### src/rtl/ll1_hdown2_if.sv
// ll1_hdown2_if: SEND/ACK/RDY/COUNT token handshake bundle for the input and output sides of ll1_hdown2.
interface ll1_hdown2_if;
  logic [15:0] In1_DATA;
  logic        In1_SEND;
  logic [15:0] In1_COUNT;
  logic        In1_ACK;
  logic [15:0] Out1_DATA;
  logic        Out1_SEND;
  logic [15:0] Out1_COUNT;
  logic        Out1_RDY;
  logic        Out1_ACK;
  modport slave (
    input  In1_DATA, In1_SEND, In1_COUNT, Out1_RDY, Out1_ACK,
    output In1_ACK, Out1_DATA, Out1_SEND, Out1_COUNT
  );
  modport master (
    output In1_DATA, In1_SEND, In1_COUNT, Out1_RDY, Out1_ACK,
    input  In1_ACK, Out1_DATA, Out1_SEND, Out1_COUNT
  );
endinterface

### src/rtl/ll1_hdown2.sv
// ll1_hdown2: horizontal 1-2-1 low-pass with decimation by 2 on a 16-bit pixel token stream.
module ll1_hdown2 #(
  parameter int WIDTH = 8,
  parameter int COLW  = 16
) (
  input logic CLK,
  input logic RESET,
  ll1_hdown2_if.slave io
);
  typedef enum logic {ACCEPT, HOLD} state_t;
  state_t          state;
  logic [COLW-1:0] col;
  logic [15:0]     prev, ctr, out_reg;
  logic [17:0]     sum;
  assign sum = {2'b0, prev} + {1'b0, ctr, 1'b0} + {2'b0, io.In1_DATA} + 18'd2;
  assign io.In1_ACK    = io.In1_SEND & (state == ACCEPT) & ~RESET;
  assign io.Out1_SEND  = (state == HOLD) & io.Out1_RDY & ~RESET;
  assign io.Out1_DATA  = out_reg;
  assign io.Out1_COUNT = 16'h1;
  always_ff @(posedge CLK or posedge RESET)
    if (RESET) begin
      state   <= ACCEPT;
      col     <= '0;
      prev    <= '0;
      ctr     <= '0;
      out_reg <= '0;
    end else if (state == HOLD) begin
      if (io.Out1_RDY) state <= ACCEPT;
    end else if (io.In1_SEND) begin
      if (!col[0]) begin
        ctr <= io.In1_DATA;
        // column 0 replicates itself as its left neighbour
        if (col == '0) prev <= io.In1_DATA;
        col <= col + COLW'(1);
      end else begin
        out_reg <= sum[17:2];
        prev    <= io.In1_DATA;
        state   <= HOLD;
        col     <= (col == COLW'(WIDTH - 1)) ? '0 : col + COLW'(1);
      end
    end
endmodule

### src/flat_wrapper.sv
// flat-port wrapper written by rule: the top's interface ports become plain ports
module ll1_hdown2_flat 
#(
  parameter int WIDTH = 8,
  parameter int COLW  = 16
)
  (CLK, RESET, io_In1_DATA, io_In1_SEND, io_In1_COUNT, io_Out1_RDY, io_Out1_ACK, io_In1_ACK, io_Out1_DATA, io_Out1_SEND, io_Out1_COUNT);
  ll1_hdown2_if io_i ();
  input logic CLK;
  input logic RESET;
  input wire logic [$bits(io_i.In1_DATA)-1:0] io_In1_DATA;
  input wire logic [$bits(io_i.In1_SEND)-1:0] io_In1_SEND;
  input wire logic [$bits(io_i.In1_COUNT)-1:0] io_In1_COUNT;
  input wire logic [$bits(io_i.Out1_RDY)-1:0] io_Out1_RDY;
  input wire logic [$bits(io_i.Out1_ACK)-1:0] io_Out1_ACK;
  output wire logic [$bits(io_i.In1_ACK)-1:0] io_In1_ACK;
  output wire logic [$bits(io_i.Out1_DATA)-1:0] io_Out1_DATA;
  output wire logic [$bits(io_i.Out1_SEND)-1:0] io_Out1_SEND;
  output wire logic [$bits(io_i.Out1_COUNT)-1:0] io_Out1_COUNT;
  assign io_i.In1_DATA = io_In1_DATA;
  assign io_i.In1_SEND = io_In1_SEND;
  assign io_i.In1_COUNT = io_In1_COUNT;
  assign io_i.Out1_RDY = io_Out1_RDY;
  assign io_i.Out1_ACK = io_Out1_ACK;
  assign io_In1_ACK = io_i.In1_ACK;
  assign io_Out1_DATA = io_i.Out1_DATA;
  assign io_Out1_SEND = io_i.Out1_SEND;
  assign io_Out1_COUNT = io_i.Out1_COUNT;
  ll1_hdown2 #(.WIDTH(WIDTH), .COLW(COLW)) u_core (.CLK(CLK), .RESET(RESET), .io(io_i));
endmodule
### config.mk
export PLATFORM = ihp-sg13g2
export DESIGN_NAME = ll1_hdown2_flat
export DESIGN_NICKNAME = d
export VERILOG_FILES = /design/src/rtl/ll1_hdown2_if.sv /design/src/rtl/ll1_hdown2.sv /design/src/flat_wrapper.sv
export SDC_FILE = /design/constraint.sdc
export NUM_CORES = 1
export LEC_CHECK = 0
export ABC_CLOCK_PERIOD_IN_PS = 2500
export BUFFER_PORTS_ARGS = -buffer_cell sg13g2_buf_2
export CAP_MARGIN = 40
export CORE_ASPECT_RATIO = 0.9
export CORE_MARGIN = 25
export CORE_UTILIZATION = 53
export DETAILED_ROUTE_END_ITERATION = 7
export HOLD_SLACK_MARGIN = 0.02
export PLACE_DENSITY_LB_ADDON = 0.08
export SYNTH_ARGS = -nofsm -noshare
export SYNTH_HDL_FRONTEND = slang
export SYNTH_SLANG_ARGS = --single-unit
### constraint.sdc
create_clock -name CLK -period 2.5 [get_ports CLK]
set_input_delay 0.125 -clock CLK [delete_from_list [all_inputs] [get_ports CLK]]
set_output_delay 0.125 -clock CLK [all_outputs]
set_load 0.02 [all_outputs]
# ---- Yosys cells after proc, flatten, opt, wreduce, memory -nomap -nowiden
# Index checks and enable logic that the tools add are counted.
dict set report totals {
  ff_bits 65
  out_inout_bits 34
  in_bits 37
  elab_cells 31
}
dict set report classes {
  n_eq_ne 1
  addsub 4
  reduce_logical 6
  bitwise_logic 7
  muxes 8
}
# cell n
set op_table {}
lappend op_table {{$mux 16} 4}
lappend op_table {{$add 16x17->18} 1}
lappend op_table {{$add 18x16->18} 1}
lappend op_table {{$add 18x2->18 const B} 1}
lappend op_table {{$add 16x1->16 const B} 1}
lappend op_table {{$eq 16x3->1 const B} 1}
lappend op_table {{$logic_not 16->1} 1}
lappend op_table {{$reduce_and 3->1} 3}
lappend op_table {{$and 1x1->1} 4}
lappend op_table {{$mux 1} 4}
lappend op_table {{$not 1->1} 3}
lappend op_table {{$reduce_and 2->1} 1}
lappend op_table {{$reduce_bool 2->1} 1}

# ---- Logic depth before layout (Yosys ltp)
# Gate-level depths: netlist (run 1).
dict set report depth {
  word_depth 3
  ltp_mapped 18
  mapped_depth_nobuf 15
}

# ---- Least setup slack after synthesis (run 1)
# No wires, ideal clock.
dict set report synth_path {
  kind {reg-to-reg}
  from {register u_core.ctr[3]}
  to {register u_core.out_reg[12], in the netlist u_core.io.Out1_DATA[12]}
  path_stages_with_launch 17
  t_arrival_ns 2.248
  setup_time_ns 0.122
  path_slack_ns 0.129
  period_less_slack_ns 2.371
  path_buffers 1
  required_time_ns 2.378
  path_cell_list {dfrbpq_1 -> xnor2_1 -> xor2_1 -> a22oi_1 -> and3_2 -> nor3_2 -> nor3_1 -> nor3_2 -> a221oi_1 -> buf_4 -> a22oi_1 -> or3_2 -> a22oi_1 -> mux2_2 -> nor4_2 -> xnor2_1 -> o21ai_1}
}
dict set report synth_via {
  elab_chain_len 3
}
# element line_no
set synth_rtl {}
lappend synth_rtl {{from (decl)} ll1_hdown2.sv:13} ;# logic [15:0] prev, ctr, out_reg;
lappend synth_rtl {{from (signal assigned)} ll1_hdown2.sv:31} ;# ctr <= io.In1_DATA;
lappend synth_rtl {{$add 16x17->18} ll1_hdown2.sv:15} ;# assign sum = {2'b0, prev} + {1'b0, ctr, 1'b0} + {2'b0, io.In1_DATA} + 18'd2;
lappend synth_rtl {{$add 18x16->18} ll1_hdown2.sv:15}
lappend synth_rtl {{$add 18x2->18} ll1_hdown2.sv:15}
lappend synth_rtl {{to (signal assigned)} ll1_hdown2.sv:36} ;# out_reg <= sum[17:2];
lappend synth_rtl {{to (decl)} ll1_hdown2.sv:13}
# Every way passes these cells.
# A chain may end at the register's enable or synchronous reset.

# ---- Final worst setup path (run 1)
dict set report layout_path {
  from {register u_core.ctr[1]}
  to {register u_core.out_reg[12], in the netlist u_core.io.Out1_DATA[12]}
}
# Same word-level chain as after synthesis.

==> results of run 1 <==
logic make-up (layout without fill, tap and decap cells):
group           Yosys count  after routing  synth area share, %
simple gates            175            175                19.57
other cells               2             16               0.1862
xor+xnor                 65             65                12.10
buf+inv                  63            157                7.331
mux                      28             28                6.586
compound gates          105            105                13.38
flops                    65             65                40.84
cell type report:
cell class | count | area, um^2
multi-input cells | 373 | 4066
repair buffers | 108 | 1012
clock inverters | 15 | 81.65
inverters | 17 | 92.53
clock buffers | 17 | 391.9
flip-flops and latches | 65 | 3188
tie cells | 16 | 116.1
fillers | 775 | 5476
state kept, by name, indices dropped and copies added, names as in the netlist:
signal / count
u_core.col: 16
u_core.ctr: 16
u_core.io.Out1_DATA: 16
u_core.prev: 16
u_core.state: 1
cell usage after synthesis (all sizes together), types with 8 or more instances:
library cell and n:
a21o 11, a21oi 26, a22oi 10, and2 18, buf 46, dfrbpq 65, inv 17, mux2 28
nand2 58, nand3 14, nor2 36, nor3 11, o21ai 52, or2 8, xnor2 45, xor2 20
per-layer routing:
layer / part of all wire (%) / vias to the layer above
Metal5: 0 / -
Metal4: 2.1 / 0
Metal2: 53 / 1622
Metal1: - / 1924
Metal3: 45 / 44
how the worst min path moves through the flow:
stage / depth (start not counted) / slack (ps) / start / to
after global routing: 2 / 20 / io_In1_DATA[8] / u_core.ctr[8]$_DFFE_PP0P_
final: 2 / 30 / io_In1_DATA[8] / u_core.ctr[8]$_DFFE_PP0P_
after CTS: 2 / 20 / io_In1_DATA[10] / u_core.ctr[10]$_DFFE_PP0P_
after floorplan: 1 / 200 / io_Out1_RDY / u_core.state$_DFF_PP0_
after global placement: 2 / 270 / io_Out1_RDY / u_core.state$_DFF_PP0_
after detailed placement: 1 / 270 / u_core.col[15]$_DFFE_PP0P_ / u_core.col[15]$_DFFE_PP0P_
report_power, final:
group          total [mW]  internal [mW]  switching, mW
Sequential           2.23           1.99          0.235
Combinational        3.07           1.47           1.61
Clock               0.818          0.500          0.318
Total                6.12           3.96           2.16
timing repair:
action                     CTS  global route
hold endpoints to repair    17             1
setup buffers                0            15
hold buffers                13             1
resized for setup            1            14
pin swaps                    2            26
setup endpoints to repair    1             6
stage by stage:
stage	cell area, um^2	setup TNS, ps	total power [mW]	setup slack, ps
after floorplan	7898	0	4.569	129.3
after global placement	8063	0	5.025	53.35
after detailed placement	8063	-8.039	5.089	-8.039
after CTS	8751	0	5.941	29.53
after global routing	8949	-296.6	6.598	-98.83
final	8949	0	6.120	45.95
cell usage in the layout, fill, tap and decap left out, types with 5 or more instances in the layout:
cell type | Yosys | routed
a21o_1 | 11 | 11
a21oi_1 | 26 | 22
a221oi_1 | 6 | 6
a22oi_1 | 10 | 10
and2_1 | 18 | 18
and3_1 | 5 | 5
buf_1 | 28 | 49
buf_2 | 4 | 43
buf_8 | 4 | 17
dfrbpq_1 | 65 | 63
dlygate4sd3_1 | 0 | 14
inv_1 | 17 | 32
mux2_1 | 25 | 25
nand2_1 | 57 | 57
nand2b_1 | 6 | 6
nand3_1 | 14 | 14
nor2_1 | 36 | 36
nor3_1 | 9 | 8
o21ai_1 | 52 | 52
or2_1 | 6 | 6
tielo | 1 | 15
xnor2_1 | 45 | 45
xor2_1 | 20 | 20
==> metrics.csv, run 1 <==
metric,value,unit
share of layout cells above drive strength 1,13.42,%
Antenna Cells,0,
leading area contributor after synthesis,dfrbpq_1,
worst path cell trace,o21ai_1 -> a21oi_2 -> a221oi_1 -> nand4_1 -> o21ai_1 -> a22oi_1 -> nor3_2 -> a221oi_1 -> buf_2 -> a21oi_1 -> or3_2 -> a21o_1 -> mux2_1 -> nor4_2 -> xnor2_1 -> o21ai_1,
CP Class,reg -> reg,
CTS tree,done,
post-synth top area share,40.84,%
Fin. Hold Viols,0,
CP startpoint,u_core.ctr[1]$_DFFE_PP0P_,
Max rail drop VDD,0.006603,V
Most common cell on crit path,o21ai_1,
DRT Metal2 WL,7.017,mm
critical path endpoint category,flip-flop,
"Primary FF master, synth",dfrbpq_1,
Crit-path slowest cell,a221oi_1,
Root Buffer,buf_4,
Setup crit end,u_core.io.Out1_DATA[12]$_DFFE_PP0P_,
Worst Path Required,2720,ps
Die Height,165.1,um
"Seq/Total Area, Yosys",40.84,%
crit path max fanout,8,
Cell Rows,30,
Max Freq,407.5,MHz
final std cells w/o fill,611,
worst path bufs/invs,1,
Gate Count Post-Synth,503,
r2r setup slk,50,ps
Num Clock Sinks,65,
Reg2Reg Capture Point,u_core.io.Out1_DATA[12]$_DFFE_PP0P_,
GRT Residual Overflow,0,
final period utilization,98.16,%
die width,177.8,um
Area contributors post-synth,"dfrbpq_1, xnor2_1, o21ai_1, mux2_1, nand2_1",
Final Max Tran Viols,0,
syn_area_per_cell,15.50,um^2
min cycle time layout,2454,ps
Routability Congestion,0.4882,
Worst slew margin,84.96,%
pwr dens,683.9,nW/um^2
busiest grt layer,Metal2,
IO Count,71,
final wirelength,13.31,mm
initial DRC count,163,
Lkg Pwr,391.0,nW
Die Area,29360,um^2
Critical Path AT,2670,ps
max-fanout violation count,1,
Vias/cell,5.876,
actual slew at the worst max-slew pin,377.0,ps
total of max-cap violations,0,
clock skew,5.175,ps
initial antenna violation count,0,
CTS H-tree lvls,4,
"CP delay by family, top",compound AO/OA/AOI/OAI gates,
gr usage total,6.239,%
status,finished with violations,
drt wl/cell,21.79,um
clock network latency to the later pin of the worst-skew pair,330,ps
cell area after synthesis,7796,um^2
Seq cells post-synth,65,
hold_ws,34.08,ps
worst r2r src,u_core.ctr[1]$_DFFE_PP0P_,
hold crit path type,in -> reg,
Metal3 GRT Util,10.24,%
DR vias,3590,
CTS Buf Count,17,
Buffers on Ports,37,
Routed Metal4 length,278,um
first-pass GRT wire length,20.93,mm
failing checks,max-fanout violations,
clock slew seen by the registers of the worst setup and hold paths,30,ps
Yosys warning total,1,
placed insts,550,
Reg2Reg Depth,16,
vias in the first global route,3567,
cell count along the critical path,16,
CP peak stage delay,220,ps
largest net degree at the start of global routing,17,
Final ANT Viol Nets,0,
hpwl dp,10.14,mm
Setup crit start kind,flip-flop,
Metal4 Usage GRT,0,%
"Net count, final",635,
Metal3 WL,6.018,mm
Metal2 global-route usage,15.30,%
Clock Tree Buf Depth,2,
n_taps,0,
core area,14420,um^2
Cell variety after synth,37,
post-layout util,62.04,%
Initial Util,54.05,%
DR DRC count,0,
Syn-to-layout area delta,14.78,%
RSZ-0062 raised after global routing,yes,
Detailed Routing Iterations Pass 1,4,
setup violators final,0,
No activity file was read; power rests on OpenSTA's default activity.
==> run 2: changes to the inputs <==
- ABC_CLOCK_PERIOD_IN_PS: 2500 -> 2200
- CORE_MARGIN: 25 -> not set
- clock period: 2.5 -> 2.2 ns (I/O delays scaled with it)
==> metrics.csv, run 2 (synthesized netlist as in run 1, its figures left out) <==
metric,value,unit,change
final wirelength,13.88,mm,+4.2%
Vias/cell,5.714,,-2.7%
Worst Path Required,2420,ps,-300 ps
worst setup margin,-228.2,ps,-274.2 ps
RSZ-0062 raised after global routing,yes,,
GRT Residual Overflow,0,,unchanged
fillers,752,,-3.0%
final period utilization,110.4,%,+12 points
CTS Buf Count,17,,unchanged
share of layout cells above drive strength 1,13.01,%,-0.41 points
largest net degree at the start of global routing,17,,unchanged
total of max-cap violations,0,,unchanged
"Net count, final",685,,+7.9%
r2r setup slk,-230,ps,-270 ps
Fin. Hold Viols,0,,unchanged
Buffers on Ports,37,,unchanged
clock network latency to the later pin of the worst-skew pair,340,ps,about the same
Min-Delay Path Depth,4,,+2
DR DRC count,0,,unchanged
min cycle time layout,2428,ps,-25.81 ps
drt wl/cell,21.00,um,-3.6%
"commonest non-fill, non-tap cell in the layout",buf_1,,
Worst slew margin,78.82,%,-6.1 points
Detailed Routing Iterations Pass 1,4,,unchanged
Reg2Reg Depth,18,,+2
die width,162.8,um,-8.4%
hold crit path type,in -> reg,,
Routability Congestion,0.5064,,+3.7%
CTS tree,done,,
hpwl dp,10.41,mm,+2.6%
CTS H-tree lvls,4,,unchanged
n_taps,0,,unchanged
Antenna Cells,0,,unchanged
Die Height,150.1,um,-9.1%
Final Max Tran Viols,0,,unchanged
clock skew,7.540,ps,+2.366 ps
Clock Tree Buf Depth,2,,unchanged
Critical Path AT,2640,ps,-30 ps
final std cells w/o fill,661,,+8.2%
CP Class,reg -> reg,,
Die Area,24440,um^2,-17%
vias in the first global route,3804,,+6.6%
hold endpoint,u_core.prev[5]$_DFFE_PP0P_,,
worst r2r src,u_core.ctr[3]$_DFFE_PP0P_,,
DR vias,3777,,+5.2%
status,finished with violations,,
initial antenna violation count,0,,unchanged
max-fanout violation count,1,,unchanged
Final ANT Viol Nets,0,,unchanged
actual slew at the worst max-slew pin,531.0,ps,+154.0 ps
Setup crit start kind,flip-flop,,
"commonest cells after routing, fill and taps aside","buf_1, dfrbpq_1, nand2_1",,
setup violators final,6,,+6
IO Count,71,,unchanged
gr usage total,8.028,%,+1.8 points
clock slew seen by the registers of the worst setup and hold paths,30,ps,about the same
Max Freq,411.8,MHz,+1.1%
core area,14420,um^2,unchanged
Syn-to-layout area delta,19.01,%,
Initial Util,54.05,%,unchanged
initial DRC count,192,,+18%
failing checks,"max-fanout violations, negative setup slack",,
placed insts,604,,+9.8%
Num Clock Sinks,65,,unchanged
Cell Rows,30,,unchanged
Hold Path Origin,io_In1_DATA[5],,
critical path endpoint category,flip-flop,,
first-pass GRT wire length,22.66,mm,+8.3%
Reg2Reg Capture Point,u_core.io.Out1_DATA[12]$_DFFE_PP0P_,,
Root Buffer,buf_4,,
crit path max fanout,5,,-3
-- run 2: cell count changes in the layout (fill, tap and decap cells not counted), sizes merged --
cell | before | now
dlygate4sd3 | 14 | 8
buf | 111 | 167
-- run 2: worst max-delay path, stage by stage (launching register included) --
cell	delay, ps
dfrbpq_2	190
xnor2_1	150
xor2_1	150
a22oi_1	130
and3_2	170
o21ai_1	60
a22oi_1	110
buf_1	100
nor3_2	40
a221oi_1	130
buf_2	140
a21oi_2	70
buf_1	70
or4_1	190
a21o_1	130
mux2_1	140
nor4_2	170
xnor2_1	120
o21ai_1	70
-- run 2: through the flow --
step           area (um^2)  utilization, %  TNS [ps]  hold WS, ps  worst slack, ps
3_3_place_gp          8477           58.77    -377.9        251.1           -138.1
6_report              9279           64.33    -790.6        48.84           -228.2
2_1_floorplan         7905               -    -155.9        183.8           -155.9
5_1_grt               9279           64.33     -2101        44.15           -403.0
4_1_cts               9192           63.72    -633.9        34.03           -218.2
3_5_place_dp          8477           58.77     -1048        252.4           -277.2
-- run 2: area by class of cell --
class | count | area [um^2] | area share [%]
Clock buffer | 17 | 391.9 | 4.224
Clock inverter | 15 | 81.65 | 0.8799
Inverter | 17 | 92.53 | 0.9973
Multi-Input combinational cell | 373 | 4095 | 44.13
Sequential cell | 65 | 3188 | 34.36
Tie cell | 16 | 116.1 | 1.251
Timing Repair Buffer | 158 | 1314 | 14.16
-- run 2: worst max-delay path by stage --
stage / startpoint / end / slack [ps] / cells after the start
global route: u_core.ctr[3]$_DFFE_PP0P_ / u_core.io.Out1_DATA[12]$_DFFE_PP0P_ / -400 / 17
detailed placement: u_core.ctr[1]$_DFFE_PP0P_ / u_core.io.Out1_DATA[12]$_DFFE_PP0P_ / -280 / 16
finish: u_core.ctr[3]$_DFFE_PP0P_ / u_core.io.Out1_DATA[12]$_DFFE_PP0P_ / -230 / 18
floorplan: u_core.ctr[3]$_DFFE_PP0P_ / u_core.io.Out1_DATA[12]$_DFFE_PP0P_ / -160 / 16
CTS: u_core.ctr[3]$_DFFE_PP0P_ / u_core.io.Out1_DATA[12]$_DFFE_PP0P_ / -220 / 18
global placement: u_core.ctr[1]$_DFFE_PP0P_ / u_core.io.Out1_DATA[12]$_DFFE_PP0P_ / -140 / 16
-- run 2: metal layers --
layer / routed length, um / share of wire (%) / global-route usage (%) / vias up
Metal1: - / - / - / 2025
Metal2: 7834 / 56 / 21.22 / 1664
Metal3: 5623 / 41 / 11.85 / 88
Metal4: 422 / 3.0 / 0.2297 / 0
Metal5: 0 / 0 / 0 / -
-- run 2: repair_timing --
| action | in CTS | in global routing |
|---|---|---|
| hold buffers | 8 | 0 |
| pin swaps | 26 | 29 |
| resized for setup | 9 | 7 |
| setup buffers | 10 | 12 |
| hold endpoints to repair | 14 | 0 |
| endpoints found under the setup margin | 6 | 10 |
Power of run 2 is left out: the tool's default activity adds up to more than one toggle a clock period on the data nets, which glitch-free logic cannot reach.
==> run 3: changes to the inputs <==
==> constraint.sdc (replaced) <==
create_clock -name CLK -period 2.2 [get_ports CLK]
set_input_delay 0.22 -clock CLK [delete_from_list [all_inputs] [get_ports CLK]]
set_output_delay 0.22 -clock CLK [all_outputs]
set_load 0.02 [all_outputs]
==> metrics.csv, run 3 (synthesized netlist as in run 1, its figures left out) <==
metric,value,unit,change
critical path endpoint category,flip-flop,,
"commonest cells after routing, fill and taps aside","buf_1, dfrbpq_1, nand2_1",,
vias in the first global route,3816,,+0.32%
Antenna Cells,0,,unchanged
DR vias,3773,,-0.11%
Final Max Tran Viols,0,,unchanged
initial DRC count,219,,+14%
Detailed Routing Iterations Pass 1,4,,unchanged
status,finished with violations,,
placed insts,617,,+2.2%
final std cells w/o fill,659,,-0.30%
CTS tree,done,,
clock slew seen by the registers of the worst setup and hold paths,40,ps,about the same
Critical Path AT,2630,ps,about the same
Fin. Hold Viols,0,,unchanged
CTS H-tree lvls,4,,unchanged
final period utilization,109.8,%,-0.56 points
min cycle time layout,2416,ps,-12.41 ps
Metal3 WL,5.888,mm,+4.7%
max-fanout violation count,1,,unchanged
setup violators final,6,,unchanged
Clock Tree Buf Depth,2,,unchanged
Die Area,24440,um^2,unchanged
core area,14420,um^2,unchanged
die width,162.8,um,unchanged
CP peak stage delay,210,ps,+20 ps
Cell Rows,30,,unchanged
RSZ-0062 raised after global routing,yes,,
Die Height,150.1,um,unchanged
initial antenna violation count,0,,unchanged
failing checks,"max-fanout violations, negative setup slack",,
Setup crit start kind,flip-flop,,
worst path cell trace,xnor2_1 -> buf_2 -> and3_1 -> o21ai_1 -> nand4_1 -> o21ai_1 -> a22oi_1 -> nor3_2 -> a221oi_1 -> buf_2 -> a21oi_1 -> or3_2 -> a22oi_1 -> mux2_2 -> nor4_2 -> xnor2_1 -> o21ai_1,,
hpwl dp,10.64,mm,+2.2%
DRT Metal2 WL,7.873,mm,+0.50%
Place WS,-336.9,ps,-59.75 ps
Num Clock Sinks,65,,unchanged
Final ANT Viol Nets,0,,unchanged
clock skew,6.177,ps,-1.363 ps
hold crit path type,in -> reg,,
Syn-to-layout area delta,18.15,%,
DR DRC count,0,,unchanged
hold_ws,88.77,ps,+39.93 ps
"commonest non-fill, non-tap cell in the layout",buf_1,,
crit path max fanout,5,,unchanged
Root Buffer,buf_4,,
first-pass GRT wire length,22.59,mm,-0.29%
largest net degree at the start of global routing,17,,unchanged
Vias/cell,5.725,,+0.20%
Worst Path Required,2410,ps,about the same
GRT Residual Overflow,0,,unchanged
Routed Metal4 length,191,um,-55%
"Net count, final",683,,-0.29%
Buffers on Ports,37,,unchanged
actual slew at the worst max-slew pin,431.9,ps,-99.13 ps
final wirelength,13.95,mm,+0.54%
Placed Area,8566,um^2,+1.0%
share of layout cells above drive strength 1,14.26,%,+1.3 points
Initial Util,54.05,%,unchanged
Most common cell on crit path,o21ai_1,,
CTS Buf Count,17,,unchanged
worst setup margin,-215.8,ps,+12.41 ps
IO Count,71,,unchanged
Crit-path slowest cell,mux2_2,,
Max Freq,413.9,MHz,+0.51%
CP Class,reg -> reg,,
Routability Congestion,0.5188,,+2.4%
drt wl/cell,21.17,um,+0.85%
clock network latency to the later pin of the worst-skew pair,330,ps,about the same
n_taps,0,,unchanged
gr usage total,8.061,%,+0.033 points
total of max-cap violations,0,,unchanged
Worst slew margin,82.78,%,+4.0 points
Final Cell Area,9212,um^2,-0.72%
-- run 3: cell count changes in the layout (fill, tap and decap cells not counted), sizes merged --
| cell | before | now |
|---|---|---|
| dlygate4sd3 | 8 | 1 |
| buf | 167 | 172 |
-- run 3: metrics by stage --
stage | setup TNS, ps | util (%)
floorplan | -157.3 | -
detailed placement | -1788 | 59.38
finish | -942.3 | 63.86
CTS | -539.1 | 63.01
global placement | -1281 | 59.38
global route | -2143 | 63.86
-- run 3: worst paths after layout --
check                                           start                                  end  slack (ps)  cells after the start
setup / recovery            u_core.ctr[3]$_DFFE_PP0P_  u_core.io.Out1_DATA[12]$_DFFE_PP0P_        -220                     17
hold / removal                         io_In1_DATA[2]            u_core.ctr[2]$_DFFE_PP0P_          90                      3
setup reg to reg            u_core.ctr[3]$_DFFE_PP0P_  u_core.io.Out1_DATA[12]$_DFFE_PP0P_        -220                     17
hold reg to reg            u_core.col[15]$_DFFE_PP0P_           u_core.col[15]$_DFFE_PP0P_         280                      1
max in group asynchronous                       RESET           u_core.prev[6]$_DFFE_PP0P_        1430                      4
min in group asynchronous                       RESET            u_core.col[0]$_DFFE_PP0P_         190                      2
-- run 3: routing by layer --
metal	global-route usage [%]	part of all wire, %	up-vias
Metal2	20.69	56	1706
Metal3	12.54	42	50
Metal1	-	-	2017
Metal5	0	0	-
Metal4	0	1.4	0
-- run 3: cell type report --
class | count | area (um^2)
clock buffer | 17 | 391.9
clock inverter | 15 | 81.65
fill | 754 | 5213
inverter | 17 | 92.53
multi-input combinational | 373 | 4095
sequential | 65 | 3188
tie | 16 | 116.1
timing repair buffer | 156 | 1246
-- run 3: critical path: cells and delay by family, from the launching register on --
| kind | cells | cell delay, ps |
|---|---|---|
| AOI/OAI and AO/OA | 7 | 700 |
| muxes | 1 | 210 |
| xor gates and xnor gates | 2 | 310 |
| buffers and inverters | 2 | 280 |
| and+or+nand+nor | 5 | 590 |
| DFF | 1 | 190 |
-- run 3: timing repair --
item                                    CTS  global route
endpoints found under the setup margin    6             8
gates resized for setup                   3            18
setup buffers                             2             8
hold buffers                              1             0
pin swaps                                19            23
endpoints found under the hold margin     1             0
Power of run 3 is left out for the same reason.
